### config.mk
export PLATFORM = ihp-sg13g2
export DESIGN_NAME = multi_channel_edge_sampler
export DESIGN_NICKNAME = d
export VERILOG_FILES = /design/src/rtl/multi_channel_edge_sampler.sv
export SDC_FILE = /design/constraint.sdc
export NUM_CORES = 1
export LEC_CHECK = 0
export BUFFER_PORTS_ARGS = -buffer_cell sg13g2_buf_2
export CELL_PAD_IN_SITES_DETAIL_PLACEMENT = 0
export CELL_PAD_IN_SITES_GLOBAL_PLACEMENT = 1
export CORE_MARGIN = 20
export CORE_UTILIZATION = 40
export DETAILED_ROUTE_END_ITERATION = 16
export PLACE_DENSITY = 0.66
export SLEW_MARGIN = 25
export SYNTH_ARGS = -nofsm -noshare
export SYNTH_HDL_FRONTEND = slang
export SYNTH_SLANG_ARGS = --single-unit
### constraint.sdc
create_clock -name clk -period 4 [get_ports clk]
set_input_delay 1 -clock clk [delete_from_list [all_inputs] [get_ports clk]]
set_output_delay 1 -clock clk [all_outputs]
set_load 0.02 [all_outputs]
### src/rtl/multi_channel_edge_sampler.sv
// multi_channel_edge_sampler
// Watches CHANNELS comparator inputs. On each qualified edge it captures the
// free-running counter value and the edge polarity into a per-channel pending
// slot. Each cycle, one pending slot (lowest channel index first) moves into
// a show-ahead output FIFO.
// Optional feature: define SAMPLER_DROP_COUNT_EN to add an 8-bit saturating
// drop_count output that counts dropped edges.
module multi_channel_edge_sampler #(
  parameter int WIDTH    = 8,
  parameter int CHANNELS = 4,
  parameter int DEPTH    = 8
) (
  input  logic                        clk,
  input  logic                        rst_n,
  input  logic [CHANNELS-1:0]         comp,
  input  logic [WIDTH-1:0]            counter,
  input  logic                        arm,
  input  logic [1:0]                  edge_mode,
  input  logic                        flush,
  output logic                        out_valid,
  input  logic                        out_ready,
  output logic [$clog2(CHANNELS)-1:0] out_chan,
  output logic [WIDTH-1:0]            out_count,
  output logic                        out_rise,
  output logic                        overflow
`ifdef SAMPLER_DROP_COUNT_EN
  ,
  output logic [7:0]                  drop_count
`endif
);

  localparam int CW = $clog2(CHANNELS);
  localparam int AW = $clog2(DEPTH);
  localparam int EW = CW + WIDTH + 1;

  typedef enum logic [1:0] {
    MODE_RISE = 2'b00,
    MODE_FALL = 2'b01,
    MODE_BOTH = 2'b10,
    MODE_NONE = 2'b11
  } edge_mode_e;

  edge_mode_e          mode;
  logic [CHANNELS-1:0] comp_d;
  logic [CHANNELS-1:0] rise_ev;
  logic [CHANNELS-1:0] fall_ev;
  logic [CHANNELS-1:0] qual;
  logic [CHANNELS-1:0] xfer;
  logic [CHANNELS-1:0] drop;

  logic [CHANNELS-1:0] pend_valid;
  logic [CHANNELS-1:0] pend_rise;
  logic [WIDTH-1:0]    pend_count [CHANNELS];

  logic                sel_found;
  logic [CW-1:0]       sel_idx;

  logic [AW:0]         wr_ptr;
  logic [AW:0]         rd_ptr;
  logic                full;
  logic                empty;
  logic                push;
  logic                pop;
  logic [EW-1:0]       mem [DEPTH];
  logic [EW-1:0]       head;

  assign mode = edge_mode_e'(edge_mode);

  // Delayed copy of the comparator inputs; runs even while disarmed so that
  // arming later never sees a stale level as an edge.
  always_ff @(posedge clk or negedge rst_n) begin
    // NOTE: sequential state uses non-blocking (<=) so every register samples
    // pre-edge values; blocking here would create order-dependent races.
    if (!rst_n) comp_d <= '0;
    else        comp_d <= comp;
  end

  // Edge detection qualified by arm and the selected edge polarity.
  always_comb begin
    // NOTE: every combinational output gets a default before any branch,
    // otherwise an unassigned path infers a latch.
    rise_ev = comp & ~comp_d;
    fall_ev = ~comp & comp_d;
    qual    = '0;
    if (arm) begin
      case (mode)
        MODE_RISE: qual = rise_ev;
        MODE_FALL: qual = fall_ev;
        MODE_BOTH: qual = rise_ev | fall_ev;
        default:   qual = '0;
      endcase
    end
  end

  // Lowest-index pending channel wins the single FIFO write port.
  always_comb begin
    sel_found = 1'b0;
    sel_idx   = '0;
    for (int i = CHANNELS - 1; i >= 0; i--) begin
      if (pend_valid[i]) begin
        sel_found = 1'b1;
        sel_idx   = CW'(i);
      end
    end
  end

  assign empty = (wr_ptr == rd_ptr);
  assign full  = (wr_ptr[AW] != rd_ptr[AW]) && (wr_ptr[AW-1:0] == rd_ptr[AW-1:0]);
  assign pop   = out_valid & out_ready & ~flush;
  // A full FIFO still accepts a write when the head leaves in the same cycle.
  assign push  = sel_found & (~full | pop) & ~flush;

  // Per-channel transfer strobe and edge-drop detection.
  always_comb begin
    xfer = '0;
    drop = '0;
    for (int i = 0; i < CHANNELS; i++) begin
      xfer[i] = push && (sel_idx == CW'(i));
      drop[i] = qual[i] && pend_valid[i] && !xfer[i] && !flush;
    end
  end

  // Pending slots: a qualified edge loads the slot if it is free or leaving
  // this cycle; otherwise the older capture is kept and the new edge is lost.
  always_ff @(posedge clk or negedge rst_n) begin
    if (!rst_n) begin
      pend_valid <= '0;
      pend_rise  <= '0;
      for (int i = 0; i < CHANNELS; i++) pend_count[i] <= '0;
    end else if (flush) begin
      pend_valid <= '0;
    end else begin
      for (int i = 0; i < CHANNELS; i++) begin
        if (qual[i] && (!pend_valid[i] || xfer[i])) begin
          pend_valid[i] <= 1'b1;
          pend_count[i] <= counter;
          pend_rise[i]  <= rise_ev[i];
        end else if (xfer[i]) begin
          pend_valid[i] <= 1'b0;
        end
      end
    end
  end

  // FIFO pointers carry an extra wrap bit to tell full from empty.
  always_ff @(posedge clk or negedge rst_n) begin
    if (!rst_n) begin
      wr_ptr <= '0;
      rd_ptr <= '0;
    end else if (flush) begin
      wr_ptr <= '0;
      rd_ptr <= '0;
    end else begin
      if (push) wr_ptr <= wr_ptr + 1'b1;
      if (pop)  rd_ptr <= rd_ptr + 1'b1;
    end
  end

  // FIFO storage written with {channel, captured count, polarity}.
  always_ff @(posedge clk) begin
    // NOTE: storage is deliberately not reset; the pointers define which
    // entries are live and the outputs are masked while the FIFO is empty.
    if (push) mem[wr_ptr[AW-1:0]] <= {sel_idx, pend_count[sel_idx], pend_rise[sel_idx]};
  end

  // Sticky overflow: any dropped edge sets it until flush or reset.
  always_ff @(posedge clk or negedge rst_n) begin
    if (!rst_n)     overflow <= 1'b0;
    else if (flush) overflow <= 1'b0;
    else if (|drop) overflow <= 1'b1;
  end

`ifdef SAMPLER_DROP_COUNT_EN
  logic [8:0] drop_num;
  logic [8:0] drop_sum;

  // Number of edges dropped this cycle added onto the running total.
  always_comb begin
    drop_num = '0;
    for (int i = 0; i < CHANNELS; i++) begin
      if (drop[i]) drop_num = drop_num + 9'd1;
    end
    drop_sum = {1'b0, drop_count} + drop_num;
  end

  // Saturating drop counter.
  always_ff @(posedge clk or negedge rst_n) begin
    if (!rst_n)           drop_count <= '0;
    else if (flush)       drop_count <= '0;
    else if (drop_sum[8]) drop_count <= 8'hFF;
    else                  drop_count <= drop_sum[7:0];
  end
`endif

  // Show-ahead head; fields read as zero while nothing is queued.
  assign head      = mem[rd_ptr[AW-1:0]];
  assign out_valid = ~empty;
  assign out_chan  = out_valid ? head[EW-1 -: CW] : '0;
  assign out_count = out_valid ? head[WIDTH:1]    : '0;
  assign out_rise  = out_valid & head[0];

endmodule
### ihp-sg13g2_excerpts/config.mk
# Excerpt of ihp-sg13g2/config.mk
# The design's config.mk overrides what is set with ?=.
export DONT_USE_CELLS += \
sg13g2_lgcp_1 \
sg13g2_sighold \
sg13g2_slgcp_1 \
sg13g2_dfrbp_2
export IO_PLACER_V ?= Metal2
export IO_PLACER_H ?= Metal3
export MIN_ROUTING_LAYER    ?= Metal2
export MAX_ROUTING_LAYER    ?= Metal5
### ihp-sg13g2_excerpts/tech.lef
# Excerpt of ihp-sg13g2/lef/sg13g2_tech.lef
LAYER Metal1
  TYPE ROUTING ;
  DIRECTION HORIZONTAL ;
  PITCH 0.42 ;
  WIDTH 0.16 ;
END Metal1
LAYER Metal2
  TYPE ROUTING ;
  DIRECTION VERTICAL ;
  PITCH 0.48 ;
  WIDTH 0.20 ;
END Metal2
LAYER Metal3
  TYPE ROUTING ;
  DIRECTION HORIZONTAL ;
  PITCH 0.42 ;
  WIDTH 0.20 ;
END Metal3
LAYER Metal4
  TYPE ROUTING ;
  DIRECTION VERTICAL ;
  PITCH 0.48 ;
  WIDTH 0.20 ;
END Metal4
LAYER Metal5
  TYPE ROUTING ;
  DIRECTION HORIZONTAL ;
  PITCH 0.42 ;
  WIDTH 0.20 ;
END Metal5
# Excerpt of ihp-sg13g2/lef/sg13g2_stdcell.lef
SITE CoreSite
  CLASS CORE ;
  SIZE 0.48 BY 3.78 ;
END CoreSite
### ihp-sg13g2_excerpts/setRC.tcl
# Excerpt of ihp-sg13g2/setRC.tcl
# Resistance in kohm and capacitance in pF, per um of wire. Final timing uses extracted values instead.
set_layer_rc -layer Metal2 -resistance 2.53519E-03 -capacitance 1.69121E-04
set_layer_rc -layer Metal3 -resistance 1.54329E-03 -capacitance 1.82832E-04
set_layer_rc -layer Metal4 -resistance 6.31424E-04 -capacitance 1.66454E-04
set_layer_rc -layer Metal5 -resistance 6.84051E-04 -capacitance 8.57431E-05
set_wire_rc -signal -resistance 2.07259E-03 -capacitance 1.73072E-04
set_wire_rc -clock -resistance 2.48603E-03 -capacitance 1.44812E-04
### ihp-sg13g2_excerpts/cells.lib
/* An excerpt, not the whole library; the values are those that the flow read. Cells: for some kinds
   of gate, the type with the most total area after synthesis of run 1. It also covers part of the
   worst setup path after synthesis of run 1. Delay tables are given for some arcs of that path, cut
   to the rows and columns near its slews and loads. Where several tables fit an arc's edges, the
   slowest sets its delay; tables that set no delay on this path are left out. Further tables are
   examples, with their first few index points only. Everything else is left out. */
/* ihp-sg13g2/lib/sg13g2_stdcell_typ_1p20V_25C.lib */
library (sg13g2_stdcell_typ_1p20V_25C) {
  delay_model : table_lookup;
  capacitive_load_unit (1,pf);
  leakage_power_unit : "1pW";
  time_unit : "1ns";
  voltage_unit : "1V";
  input_threshold_pct_fall : 50;
  input_threshold_pct_rise : 50;
  nom_temperature : 25;
  nom_voltage : 1.2;
  output_threshold_pct_fall : 50;
  output_threshold_pct_rise : 50;
  slew_lower_threshold_pct_fall : 20;
  slew_lower_threshold_pct_rise : 20;
  slew_upper_threshold_pct_fall : 80;
  slew_upper_threshold_pct_rise : 80;
  operating_conditions (sg13g2_stdcell_typ_1p20V_25C) {
    process : 1;
    temperature : 25;
    voltage : 1.2;
  }
  lu_table_template (TIMING_DELAY_7x7ds1) {
    variable_1 : input_net_transition;
    variable_2 : total_output_net_capacitance;
  }
  power_lut_template (passive_POWER_7x1ds1) {
    variable_1 : input_transition_time;
  }
  cell (sg13g2_a21oi_1) {
    area : 9.072;
    pin (Y) {
      direction : "output";
      function : "!((A1*A2)+B1)";
      max_capacitance : 0.3;
      timing () {
        related_pin : "A2";
        timing_sense : negative_unate;
        timing_type : combinational;
        cell_fall (TIMING_DELAY_7x7ds1) {
          index_1 ("0.0186, 0.0966, 0.174");
          index_2 ("0.001, 0.0234");
          values ( \
            "0.0437264, 0.138243", \
            "0.0725252, 0.175583", \
            "0.0914559, 0.207923" \
          );
        }
      }
    }
    pin (A1) {
      direction : "input";
      capacitance : 0.00301392;
    }
    pin (A2) {
      direction : "input";
      capacitance : 0.00304949;
    }
    pin (B1) {
      direction : "input";
      capacitance : 0.00287829;
    }
  }
  cell (sg13g2_a22oi_1) {
    area : 10.8486;
    cell_leakage_power : 138.865;
    pin (Y) {
      direction : "output";
      function : "!((A1*A2)+(B1*B2))";
      max_capacitance : 0.3;
    }
    pin (A1) {
      direction : "input";
      capacitance : 0.00310361;
    }
    pin (A2) {
      direction : "input";
      capacitance : 0.00309569;
    }
    pin (B1) {
      direction : "input";
      capacitance : 0.00303787;
    }
    pin (B2) {
      direction : "input";
      capacitance : 0.00301539;
    }
  }
  cell (sg13g2_buf_1) {
    area : 7.2576;
    pin (X) {
      direction : "output";
      function : "A";
      max_capacitance : 0.3;
      timing () {
        related_pin : "A";
        timing_sense : positive_unate;
        timing_type : combinational;
        cell_rise (TIMING_DELAY_7x7ds1) {
          index_1 ("0.0186, 0.0966, 0.174");
          index_2 ("0.039, 0.0648, 0.108, 0.18");
          values ( \
            "0.158891, 0.230819, 0.350969, 0.551218", \
            "0.192875, 0.26469, 0.385024, 0.585176", \
            "0.214343, 0.286279, 0.406452, 0.606907" \
          );
        }
      }
    }
    pin (A) {
      direction : "input";
      capacitance : 0.00226339;
    }
  }
  cell (sg13g2_buf_8) {
    area : 23.5872;
    pin (X) {
      direction : "output";
      function : "A";
      max_capacitance : 2.4;
      timing () {
        related_pin : "A";
        timing_sense : positive_unate;
        timing_type : combinational;
        cell_rise (TIMING_DELAY_7x7ds1) {
          index_1 ("0.0186, 0.0966");
          index_2 ("0.001, 0.1872");
          values ( \
            "0.0558704, 0.128711", \
            "0.0936785, 0.167695" \
          );
        }
      }
    }
    pin (A) {
      direction : "input";
      capacitance : 0.00856578;
    }
  }
  cell (sg13g2_dfrbpq_1) {
    area : 48.9888;
    cell_leakage_power : 510.516;
    pin (Q) {
      direction : "output";
      function : "IQ";
      max_capacitance : 0.3;
      timing () {
        related_pin : "CLK";
        timing_sense : non_unate;
        timing_type : rising_edge;
        cell_rise (TIMING_DELAY_7x7ds1) {
          index_1 ("0.0186, 0.0966, 0.174");
          index_2 ("0.001, 0.0234");
          values ( \
            "0.156312, 0.221556", \
            "0.193883, 0.259702", \
            "0.219552, 0.28525" \
          );
        }
      }
    }
    pin (CLK) {
      direction : "input";
      capacitance : 0.00276968;
      internal_power () {
        rise_power (passive_POWER_7x1ds1) {
          index_1 ("0.0186, 0.0966");
          values ( \
            "0.0110468, 0.0106605" \
          );
        }
      }
    }
    pin (D) {
      direction : "input";
      capacitance : 0.00141962;
    }
    pin (RESET_B) {
      direction : "input";
      capacitance : 0.00508666;
    }
    ff (IQ,IQN) {
      clear : "RESET_B'";
      clocked_on : "CLK";
      next_state : "D";
    }
  }
  cell (sg13g2_mux2_1) {
    area : 18.144;
    cell_leakage_power : 246.339;
    pin (X) {
      direction : "output";
      function : "(!S*A0)+(S*A1)";
      max_capacitance : 0.3;
    }
    pin (A0) {
      direction : "input";
      capacitance : 0.00278055;
    }
    pin (A1) {
      direction : "input";
      capacitance : 0.00288461;
    }
    pin (S) {
      direction : "input";
      capacitance : 0.00505031;
    }
  }
  cell (sg13g2_mux4_1) {
    area : 38.1024;
    pin (X) {
      direction : "output";
      function : "(A0*(!S0*!S1))+(A1*(S0*!S1))+(A2*(!S0*S1))+(A3*(S0*S1))";
      max_capacitance : 0.3;
      timing () {
        related_pin : "S0";
        timing_sense : negative_unate;
        timing_type : combinational;
        when : "(A2 * !A3 * S1)";
        cell_fall (TIMING_DELAY_7x7ds1) {
          index_1 ("0.3294, 0.6408");
          index_2 ("0.001, 0.0234");
          values ( \
            "0.296848, 0.377372", \
            "0.352369, 0.433161" \
          );
        }
      }
    }
    pin (A0) {
      direction : "input";
      capacitance : 0.0027824;
    }
    pin (A1) {
      direction : "input";
      capacitance : 0.00275974;
    }
    pin (A2) {
      direction : "input";
      capacitance : 0.00278105;
    }
    pin (A3) {
      direction : "input";
      capacitance : 0.00284281;
    }
    pin (S0) {
      direction : "input";
      capacitance : 0.00824878;
    }
    pin (S1) {
      direction : "input";
      capacitance : 0.00501805;
    }
  }
  cell (sg13g2_nand2b_1) {
    area : 9.072;
    pin (Y) {
      direction : "output";
      function : "!(!A_N*B)";
      max_capacitance : 0.3;
      timing () {
        related_pin : "B";
        timing_sense : negative_unate;
        timing_type : combinational;
        cell_rise (TIMING_DELAY_7x7ds1) {
          index_1 ("0.0186, 0.0966");
          index_2 ("0.001, 0.0234, 0.039");
          values ( \
            "0.0261567, 0.0904872, 0.133911", \
            "0.0523392, 0.133828, 0.178331" \
          );
        }
      }
    }
    pin (A_N) {
      direction : "input";
      capacitance : 0.00224218;
    }
    pin (B) {
      direction : "input";
      capacitance : 0.00302537;
    }
  }
}
# == After elaboration in Yosys (flattened, before gate mapping) ==
# Memories as Yosys holds them, arrays and structs flattened.
# Cells that the tools add are included.
# totals
regBits,53
n_memories,1
in_bits,19
output_inout_bits,13
mem_bits_rw,88
elab_cells,126
# memory_table
name,depth,width,rd,rd_ports_with_merged_regs,wr,line_no,text
mem,8,11,1,0,1,64,logic [EW-1:0] mem [DEPTH];
# classes
eq_ne,8
reduce_logical,48
n_addsub,2
bitwise_logic,15
magnitude_cmp,2
muxes,34
# op_table
cell,count
$mux 4,6
$mux 8,3
$logic_and 1x1->1,21
$mux 1,17
$bmux 8 s2,1
$pmux 4 s3,1
$reduce_bool 3->1,4
$mux 2,5
$logic_not 1->1,9
$add 4x1->4 const B,2
$and 4x4->4,2
$not 4->4,2
$reduce_and 2->1,4
$eq 2x2->1 const B,3
$reduce_bool 2->1,3
$and 1x1->1,5
$eq 2x1->1 const B,2
$eq 4x4->1,1
$logic_not 2->1,2
$logic_or 1x1->1,4
$or 4x4->4,1
$reduce_or 4->1,1
$eq 3x3->1,1
$ge 3x3->1 const B,1
6 further kinds,8

# == Depth between registers and ports, before layout ==
# Gate-level depths: netlist of run 1.
# logic_depth
depth_word,14
depth_mapped,8
depth_no_buf,6

# == Least setup slack after synthesis of run 1 ==
# Ideal clock, no wire load.
# synth_path
path_kind,register to output
start,register rd_ptr[0]
end,output out_count[2]
t_required_ps,3000
t_arrival_ps,1093
path_stages_with_launch,6
n_path_buf,2
path_slack_ps,1907
cell_sequence,dfrbpq_1 > buf_8 > buf_1 > mux4_1 > nand2b_1 > a21oi_1
# synth_via
elab_chain_len,2
word_cells_on_any_way,3
cone_classes,eq/ne: 1; mux: 1; memory: 1
# synth_rtl
item,line_no,text
from (decl),59,logic [AW:0] rd_ptr;
from (signal assigned),155,if (pop) rd_ptr <= rd_ptr + 1'b1;
$mem_v2 8x11 / $eq 4x4->1 (equally long branches),--,
$mux 8 (*),199,assign out_count = out_valid ? head[WIDTH:1] : '0;
to (decl),23,"output logic [WIDTH-1:0] out_count,"
# Mark *: on every way between the ends. The rest lies on a longest branch, timed or not.

# == Worst setup path in the final report of run 1 ==
# layout_path
start,register wr_ptr[1]
end,output out_count[4]
# layout_via
elab_chain_len,2
# layout_rtl
item,line_no,text
from (decl),58,logic [AW:0] wr_ptr;
from (signal assigned),154,if (push) wr_ptr <= wr_ptr + 1'b1;
$eq 4x4->1,107,assign empty = (wr_ptr == rd_ptr);
$mux 8,199,
# No other way between the ends.

# == Use of the excerpt's cells after synthesis of run 1 ==
# synth_cells_by_type
lib_cell,count,total_area_um2
dfrbpq_1,141,6907.4
mux2_1,124,2249.9
mux4_1,22,838.3
a22oi_1,21,227.8
a21oi_1,22,199.6
buf_1,25,181.4
nand2b_1,18,163.3
buf_8,5,117.9
other types (21),139,1291.9
all cells,517,12177.5

# == Worst setup path after synthesis of run 1, arc by arc ==
# Ideal clock, no wire load.
# synth_launch
path_kind,register to output
launch_clock_arrival_ns,0.0000
# synth_arcs
lib_cell,pins,edge_in_out,in_slew_ns,load_cap_pF,arc_delay_ns
dfrbpq_1,CLK->Q,rise->rise,0.0000,0.0087,0.1698
buf_8,A->X,rise->rise,0.0467,0.0694,0.0964
buf_1,A->X,rise->rise,0.0484,0.0983,0.3370
mux4_1,S0->X,rise->fall,0.4060,0.0029,0.3174
nand2b_1,B->Y,fall->rise,0.0463,0.0031,0.0420
a21oi_1,A2->Y,rise->fall,0.0327,0.0200,0.1304
# synth_path_end
t_arrival_ns,1.0930
t_required_ns,3.0000
path_slack_ns,1.9070

==> results of run 1 <==
flip-flops by register name (all words and copies together) (netlist names):
register	count
overflow	1
wr_ptr	4
pend_count	32
pend_rise	4
pend_valid	4
mem	88
comp_d	4
rd_ptr	4
final cells by class:
class	count	area [um2]	share of cell area, %
clock inverters	13	70.8	0.488
clock buffers	49	1500	10.4
inverters	12	65.3	0.451
flip-flops and latches	141	6910	47.7
repair buffers	71	572	3.95
multi-input cells	319	4730	32.6
tie cells	88	639	4.41
placed cells by master (no fill, tap or decap), types with 2 or more instances in the layout:
master / synthesis / final
a21oi_1: 22 / 22
a22oi_1: 21 / 21
and2_1: 2 / 2
buf_1: 25 / 40
buf_16: 0 / 16
buf_2: 6 / 31
buf_8: 5 / 33
dfrbpq_1: 141 / 141
inv_1: 12 / 25
mux2_1: 124 / 124
mux4_1: 22 / 22
nand2_1: 16 / 16
nand2b_1: 18 / 18
nand3_1: 6 / 6
nand3b_1: 2 / 2
nand4_1: 6 / 6
nor2_1: 27 / 27
nor2b_1: 15 / 15
nor3_1: 6 / 6
nor4_1: 2 / 2
o21ai_1: 12 / 12
tiehi: 1 / 88
xnor2_1: 5 / 5
xor2_1: 8 / 8
kinds of logic (layout without fill, tap and decap cells):
| logic type | after synthesis | count (layout) | synth area share [%] |
|---|---|---|---|
| multiplexers | 146 | 146 | 25.4 |
| AO/OA/AOI/OAI | 57 | 57 | 4.63 |
| flip-flops | 141 | 141 | 56.7 |
| XOR/XNOR | 13 | 13 | 1.55 |
| buffers and inverters | 56 | 145 | 4.40 |
| AND/OR/NAND/NOR | 103 | 103 | 7.29 |
| other | 1 | 88 | 0.0596 |
how the worst max path moves through the flow:
stage / to / from / cells past startpoint
final: out_count[4] / wr_ptr[1] / 5
after global routing: out_count[1] / rd_ptr[1] / 5
after CTS: out_count[1] / rd_ptr[1] / 5
after detailed placement: out_count[1] / wr_ptr[1] / 5
after global placement: out_count[4] / rd_ptr[1] / 5
after floorplan: out_count[2] / rd_ptr[0] / 5
worst reg2reg max path: cells and delay by family (launching register included):
kind / cells / stage delay (ps)
xor+xnor: 1 / 180
compound gates: 1 / 260
buf+inv: 2 / 500
simple gates: 2 / 410
mux: 1 / 190
flops: 1 / 250
routing by layer:
metal,wire [um],track usage [%]
Metal2,10700,14.9
Metal3,9890,10.7
Metal4,367,0
Metal5,0,0
where the power goes:
part / internal, uW / switching (uW)
sequential: 2200 / 76.8
clock: 1190 / 514
combinational: 315 / 248
through the flow:
stage / setup slack (ps) / util [%] / total power (uW) / area, um2 / hold slack, ps
detailed placement: 1350 / 43.6 / 2870 / 12900 / 307
global placement: 1380 / 43.6 / 2850 / 12900 / 306
CTS: 942 / 48.9 / 4580 / 14500 / 314
finish: 1090 / 48.9 / 4550 / 14500 / 313
floorplan: 1910 / - / 2720 / 12800 / 297
global route: 820 / 48.9 / 4710 / 14500 / 321
==> out/qor.csv, run 1 <==
stage;metric;value;unit
run_status;outcome;complete, but fails checks;
run_status;violations;fanout limit;
routing;drt_wl_total;21.0;mm
global_routing;grt_pass1_vias;4655;
critical_path;slowest_delay;680;ps
cts;post-cts-setup-buffers;0;
synthesis;synth.top_cell.area_share;56.7;%
floorplan;die-area;46000;um2
cts;cts-root-buf;buf_8;
synthesis;synth_commonest_cells;dfrbpq_1 (141), mux2_1 (124), nor2_1 (27), buf_1 (25);
global_routing;grt_max_degree;17;
sta;fin_setup_tns;0;ps
critical_path;crit_type;register to output port;
sta;slew_headroom;67.9;%
critical_path;cpMaxStageDelayCell;nor4_1;
sta;slew_violations;0;
critical_path;crit_chain;xor2_1, nor4_1, buf_1, a21oi_1, buf_2;
power_and_ir_drop;powerDensity;314;nW/um2
floorplan;fp.dieW;214;um
place;dp_hpwl;15.0;mm
sta;period_needed;2910;ps
global_routing;grt_usage;6.31;%
cts;cts_tree;done;
run;maxCapViolCount;0;
floorplan;io_pins;32;
critical_path;crit_fanout;8;
cts;cts.clk_slew.worst_paths;20;ps
routing;drc;0;
synthesis;synthTopCellsByArea;dfrbpq_1 (57%), mux2_1 (18%), mux4_1 (6.9%), a22oi_1 (1.9%), a21oi_1 (1.6%);
routing;first_pass_iters;4;
critical_path;critPathTopFamily;simple AND/OR/NAND/NOR gates;
place;gp_congestion;0.497;
critical_path;cp-start-kind;register;
synthesis;yosysTopAreaCell;dfrbpq_1;
sta;tightest_slew;805;ps
sta;drv_fanout;1;
synthesis;yosys_warnings;1;
sta;rsz0062_at_grt;no;
place;numPortBuffers;31;
synthesis;synth.most_common_cell;dfrbpq_1;
worst_hold_path;holdPathStages;1;
power_and_ir_drop;ir_worst_vdd;3.10;mV
cells_and_area;syn2layout_area_growth;19.0;%
cells_and_area;antenna-diode-count;0;
synthesis;avgSynthCellArea;23.6;um2
power_and_ir_drop;leakagePower;1.04;uW
global_routing;grt_pass1_wl;32.6;mm
worst_hold_path;min_from;pend_count[5];
cts;worstSkewPairLatency;370;ps
cts;clkSinkCount;141;
routing;initialDrtViolationCount;205;
critical_path;r2r_start;wr_ptr[0];
routing;drt.antenna.violating_nets;0;
worst_hold_path;hold_class;register to register;
sta;fmaxAchievable;343;MHz
cts;htree_levels;5;
global_routing;antenna_found_initial;0;
global_routing;overflow;0;
cts;cts-buffers-inserted;49;
cells_and_area;drive_gt1_share;11.8;%
floorplan;core;29600;um2
routing;wl_per_cell;30.3;um
routing;post_drt_via_cell_ratio;6.11;
sta;setup_viol;0;
critical_path;cp.arrival;1910;ps
synthesis;ys_seq_area_share;56.7;%
cts;ctsHoldBuffers;0;
worst_hold_path;holdPathEnd;pend_count[5];
critical_path;cp.buffers_inverters;2;
synthesis;ys_types;29;
floorplan;well_tap_count;0;
cells_and_area;fillers;1655;
sta;finalHoldViolCount;0;
synthesis;syn_area;12200;um2
synthesis;synth-main-ff-cell;dfrbpq_1;
cells_and_area;finalNonFillerCells;693;
cts;clockBufferDepth;3;
critical_path;ff2ff_setup_slack;2090;ps
routing;via_count;4235;
synthesis;synth-seq-cells;141;
floorplan;die_h;214;um
floorplan;core.rowCount;45;
critical_path;r2r_cells;7;
critical_path;cp-end-kind;output port;
cells_and_area;nNetsFinal;701;
sta;clock_skew;14.5;ps
critical_path;crit_required;3000;ps
cts;cts_resized;0;
place;dp.cells;631;
floorplan;initial_utilization;41.1;%
critical_path;r2r_end;mem[0][0];
sta;period_share;72.8;%
synthesis;syn_inst;517;
No activity file was read; power rests on OpenSTA's default activity.
==> run 2: changes to the inputs <==
- clock period: 4 -> 2.8 ns (I/O delays scaled with it)
==> out/qor.csv, run 2 (synthesis gave the netlist of run 1 again) <==
stage;metric;value;unit;change
cts;worstSkewPairLatency;370;ps;about the same
sta;fin_setup_tns;0;ps;unchanged
cells_and_area;fillers;1640;;-0.91%
cells_and_area;finalNonFillerCells;695;;+0.29%
global_routing;grt_usage;6.28;%;-0.026 points
cells_and_area;largest_reg_flops;88;;unchanged
place;dp_slack;590;ps;-756 ps
global_routing;antenna_found_initial;0;;unchanged
place;gp_congestion;0.499;;+0.40%
power_and_ir_drop;power.internal;5300;uW;+43%
sta;slew_headroom;76.5;%;+8.6 points
critical_path;cp-start-kind;register;;
cells_and_area;regArea;6910;um2;unchanged
floorplan;io_pins;32;;unchanged
critical_path;startpoint;rd_ptr[0];;
run;maxCapViolCount;0;;unchanged
critical_path;cp.arrival;1700;ps;-210 ps
routing;first_pass_iters;4;;unchanged
power_and_ir_drop;powerDensity;448;nW/um2;+43%
cts;clockBufferDepth;3;;unchanged
global_routing;grt_max_degree;17;;unchanged
critical_path;crit_required;2100;ps;-900 ps
critical_path;crit_type;register to output port;;
sta;setup_slack;405;ps;-682 ps
cts;cts.clk_slew.worst_paths;30;ps;about the same
cts;ctsHoldBuffers;0;;unchanged
power_and_ir_drop;leakagePower;1.04;uW;+0.20%
sta;clock_skew;7.20;ps;-7.30 ps
routing;drt.antenna.violating_nets;0;;unchanged
floorplan;fp.dieW;214;um;unchanged
power_and_ir_drop;combinationalPowerShare;12.3;%;about the same
worst_hold_path;min_from;pend_count[3];;
critical_path;cp-end-kind;output port;;
floorplan;initial_utilization;41.1;%;unchanged
sta;period_needed;2400;ps;
sta;hold_ws;315;ps;+1.09 ps
sta;slew_violations;0;;unchanged
sta;finalHoldViolCount;0;;unchanged
routing;post_drt_via_cell_ratio;6.03;;-1.4%
place;dp.cells;633;;+0.32%
cts;cts-root-buf;buf_8;;
routing;wl_per_cell;29.8;um;-1.4%
power_and_ir_drop;ir_worst_vdd;7.01;mV;+130%
sta;setup_viol;0;;unchanged
power_and_ir_drop;p_clk_share;37.4;%;about the same
floorplan;die_h;214;um;unchanged
routing;drc;0;;unchanged
worst_hold_path;hold_class;register to register;;
global_routing;overflow;0;;unchanged
place;dp_hpwl;14.9;mm;-0.96%
cts;clkSinkCount;141;;unchanged
cells_and_area;syn2layout_area_growth;19.1;%;
global_routing;grt_pass1_wl;32.3;mm;-0.75%
place;numPortBuffers;31;;unchanged
routing;via_count;4189;;-1.1%
cts;cts-buffers-inserted;49;;unchanged
sta;drv_fanout;1;;unchanged
cells_and_area;drive_gt1_share;12.4;%;+0.54 points
floorplan;die-area;46000;um2;unchanged
cells_and_area;nNetsFinal;703;;+0.29%
critical_path;crit_fanout;7;;-1
cts;cts_tree;done;;
cells_and_area;final_common_cell;dfrbpq_1;;
sta;period_share;85.5;%;
cells_and_area;multi_input_area;4730;um2;unchanged
power_and_ir_drop;sequentialPowerShare;50.3;%;+0.2 points
floorplan;well_tap_count;0;;unchanged
cells_and_area;antenna-diode-count;0;;unchanged
routing;drt_wl_total;20.7;mm;-1.1%
run_status;violations;fanout limit;;
cells_and_area;mostFrequentLayoutCells;dfrbpq_1 (141), mux2_1 (124), tiehi (88);;
run_status;outcome;complete, but fails checks;;
sta;fmaxAchievable;417;MHz;
power_and_ir_drop;p_switching;1200;uW;+43%
cts;cts_resized;0;;unchanged
floorplan;core;29600;um2;unchanged
critical_path;r2r_start;rd_ptr[0];;
power_and_ir_drop;swShare;18.4;%;about the same
cts;post-cts-setup-buffers;0;;unchanged
sta;tightest_slew;589;ps;-216 ps
floorplan;core.rowCount;45;;unchanged
cts;htree_levels;5;;unchanged
sta;rsz0062_at_grt;no;;
global_routing;grt_pass1_vias;4578;;-1.7%
routing;initialDrtViolationCount;160;;-22%
run 2: cell types whose count changed in the layout (fill, tap and decap cells not counted):
cell / change
buf_2: +4
buf_1: -2
run 2: power by group through the flow:
stage	Clock, uW	Combinational (uW)	Sequential, uW
2_1_floorplan	0	650	3230
3_3_place_gp	0	802	3290
3_5_place_dp	0	811	3290
4_1_cts	2460	815	3270
5_1_grt	2560	878	3290
6_report	2430	800	3270
run 2: critical path, stage by stage, from the launching register on:
cell and delay (ps):
dfrbpq_1 280, buf_2 210, buf_1 260, mux4_1 320, nand2_1 50, a21oi_1 80, buf_2 120
run 2: worst paths after layout:
kind | end | slack (ps) | cells after the start
min in group asynchronous | pend_count[24] | 530 | 1
hold reg to reg | pend_count[3] | 310 | 1
setup reg to reg | mem[2][7] | 890 | 7
hold / removal | pend_count[3] | 310 | 1
max in group asynchronous | pend_count[11] | 1540 | 4
setup / recovery | out_count[4] | 400 | 6
run 2: through the flow:
step                      util, %  power (uW)  instance area [um2]
final                        49.0        6500                14500
after global routing         49.0        6740                14500
after floorplan                 -        3880                12800
after CTS                    49.0        6550                14500
after global placement       43.6        4090                12900
after detailed placement     43.6        4100                12900
run 2: final cells by class:
class	instances	area share, %
tie	88	4.40
multi-input combinational	319	32.6
inverter	12	0.450
clock inverter	13	0.488
clock buffer	49	10.4
sequential	141	47.6
timing repair buffer	73	4.09
run 2: per-layer routing:
layer   vias up  routed length (um)  GRT usage, %
Metal1     2242                   -             -
Metal2     1900               10800          15.0
Metal3       47                9660          10.6
Metal4        0                 266             0
Metal5        -                   0             0
==> run 3: changes to the inputs <==
- ABC_AREA: unset -> 1
- PLACE_DENSITY: 0.66 -> 0.72
==> out/qor.csv, run 3 <==
stage;metric;value;unit;change
floorplan;die_h;215;um;about the same
sta;slew_headroom;76.0;%;-0.54 points
routing;initialDrtViolationCount;179;;+12%
sta;period_share;90.4;%;+4.8 points
cells_and_area;nNetsFinal;910;;+29%
routing;drt.antenna.violating_nets;0;;unchanged
cells_and_area;fillers;1731;;+5.5%
critical_path;slowest_delay;210;ps;-110 ps
worst_hold_path;hold_class;register to register;;
critical_path;r2r_start;pend_valid[1];;
synthesis;synth-seq-cells;141;;unchanged
cts;clockBufferDepth;3;;unchanged
sta;fin_setup_tns;0;ps;unchanged
place;numPortBuffers;31;;unchanged
synthesis;synth-main-ff-cell;dfrbpq_1;;
global_routing;grt_usage;6.95;%;+0.66 points
floorplan;core.rowCount;45;;unchanged
global_routing;grt_max_degree;17;;unchanged
sta;tightest_slew;602;ps;+13.6 ps
worst_hold_path;holdPathEnd;pend_count[29];;
synthesis;avgSynthCellArea;17.3;um2;-27%
sta;setup_viol;0;;unchanged
cts;cts-root-buf;buf_8;;
global_routing;overflow;0;;unchanged
cts;cts-buffers-inserted;49;;unchanged
critical_path;cp.arrival;1830;ps;+130 ps
cts;cts.clk_slew.worst_paths;30;ps;about the same
cts;htree_levels;5;;unchanged
sta;period_needed;2530;ps;+136 ps
cts;post-cts-setup-buffers;0;;unchanged
synthesis;synth.most_common_cell;dfrbpq_1;;
floorplan;io_pins;32;;unchanged
critical_path;cp-start-kind;register;;
cells_and_area;mostFrequentLayoutCells;dfrbpq_1 (141), nand2_1 (117), o21ai_1 (98);;
critical_path;crit_fanout;8;;+1
critical_path;cpMaxStageDelayCell;dfrbpq_1;;
cts;cts_tree;done;;
power_and_ir_drop;leakagePower;1.02;uW;-2.0%
critical_path;ff2ff_setup_slack;950;ps;+60 ps
cells_and_area;multi_input_area;4340;um2;-8.1%
critical_path;crit_top_cell;buf_1;;
worst_hold_path;min_from;pend_count[29];;
cts;cts_resized;0;;unchanged
place;gp_congestion;0.499;;unchanged
worst_hold_path;holdPathStages;2;;+1
synthesis;syn_area;12200;um2;+0.22%
sta;rsz0062_at_grt;no;;
run;maxCapViolCount;0;;unchanged
place;dpl_cell_area;13000;um2;+0.52%
routing;first_pass_iters;4;;unchanged
routing;drt_wl_total;22.8;mm;+9.8%
run_status;violations;fanout limit;;
synthesis;synth_commonest_cells;dfrbpq_1 (141), nand2_1 (117), o21ai_1 (98), inv_1 (65), nor2_1 (48);;
cts;ctsHoldBuffers;0;;unchanged
floorplan;well_tap_count;0;;unchanged
critical_path;cp-end-kind;output port;;
sta;finalHoldViolCount;0;;unchanged
synthesis;yosysTopAreaCell;dfrbpq_1;;
cells_and_area;antenna-diode-count;0;;unchanged
synthesis;ys_types;28;;-3.4%
place;dp_hpwl;17.0;mm;+14%
cells_and_area;regArea;6910;um2;unchanged
routing;drc;0;;unchanged
cells_and_area;fin_area;14600;um2;+0.46%
synthesis;synth.top_cell.area_share;56.6;%;-0.13 points
routing;via_count;5168;;+23%
sta;fmaxAchievable;395;MHz;-5.4%
cells_and_area;largest_reg_flops;88;;unchanged
global_routing;grt_pass1_wl;36.5;mm;+13%
run_status;outcome;complete, but fails checks;;
routing;post_drt_via_cell_ratio;5.73;;-4.9%
synthesis;ys_seq_area_share;56.6;%;-0.13 points
sta;setup_slack;269;ps;-136 ps
cts;worstSkewPairLatency;370;ps;about the same
cts;clkSinkCount;141;;unchanged
cells_and_area;syn2layout_area_growth;19.4;%;
floorplan;die-area;46100;um2;+0.18%
power_and_ir_drop;ir_worst_vdd;7.45;mV;+6.3%
critical_path;crit_type;register to output port;;
place;dp_slack;650;ps;+60.3 ps
global_routing;grt_pass1_vias;5441;;+19%
floorplan;core;29600;um2;unchanged
floorplan;fp.dieW;215;um;about the same
critical_path;crit_required;2100;ps;about the same
floorplan;initial_utilization;41.2;%;+0.092 points
sta;drv_fanout;1;;unchanged
sta;clock_skew;6.22;ps;-0.980 ps
synthesis;yosys_warnings;1;;unchanged
critical_path;crit_chain;buf_1, buf_1, buf_1, buf_1, nand2_1, o21ai_1, a221oi_1, nor3_1, buf_2;;
critical_path;r2r_cells;8;;+1
cells_and_area;drive_gt1_share;10.6;%;-1.7 points
synthesis;syn_inst;707;;+37%
global_routing;antenna_found_initial;0;;unchanged
power_and_ir_drop;powerDensity;474;nW/um2;+5.8%
critical_path;r2r_end;mem[1][8];;
synthesis;synthTopCellsByArea;dfrbpq_1 (57%), o21ai_1 (7.3%), nand2_1 (7.0%), mux2_1 (5.8%), a21oi_1 (3.2%);;
sta;slew_violations;0;;unchanged
routing;wl_per_cell;25.3;um;-15%
cells_and_area;final_common_cell;dfrbpq_1;;
==> run 3: power breakdown <==
part / internal, uW / switching (uW)
Sequential: 3270 / 132
Combinational: 395 / 679
Clock: 1710 / 729
Total: 5370 / 1540
==> run 3: layout make-up <==
class | count | area share, %
Tie cell | 88 | 4.38
Clock buffer | 49 | 10.3
Timing Repair Buffer | 93 | 5.02
Inverter | 68 | 2.60
Clock inverter | 13 | 0.485
Sequential cell | 141 | 47.4
Multi-Input combinational cell | 450 | 29.8
==> run 3: per-layer routing <==
metal   vias to the layer above  routed length, um  global-route usage (%)
Metal1                     2771                  -                       -
Metal2                     2344              12000                    16.6
Metal3                       53              10500                    11.7
Metal4                        0                269                 0.00967
Metal5                        -                  0                       0
==> run 3: cells by family (layout without fill, tap and decap cells) <==
kind of cell / count (synthesis) / in the layout / synth area share, %
flops: 141 / 141 / 56.6
mux: 39 / 39 / 5.80
buf+inv: 115 / 223 / 7.76
xor+xnor: 5 / 5 / 0.595
other cells: 1 / 88 / 0.0595
simple gates: 237 / 237 / 15.6
compound gates: 169 / 169 / 13.6
==> run 3: how the worst max path moves through the flow <==
stage	to	from	slack, ps	cells past startpoint
finish	out_count[1]	rd_ptr[0]	270	9
floorplan	out_count[6]	rd_ptr[0]	1030	6
CTS	out_count[1]	rd_ptr[0]	240	9
detailed placement	out_count[1]	rd_ptr[0]	650	9
global placement	out_count[2]	rd_ptr[0]	730	9
global route	out_count[1]	rd_ptr[0]	50	9
==> run 3: metrics by stage <==
stage	power [uW]	hold slack [ps]	util [%]	std cells
floorplan	4130	265	-	794
global placement	4480	276	43.9	840
detailed placement	4510	281	43.9	840
CTS	6960	290	49.2	902
global route	7220	302	49.2	902
finish	6910	288	49.2	902
==> run 3: critical path: cells and delay by family, from the launching register on <==
family / cells / cell delay, ps
buf+inv: 5 / 850
simple gates: 2 / 220
flops: 1 / 210
compound gates: 2 / 180
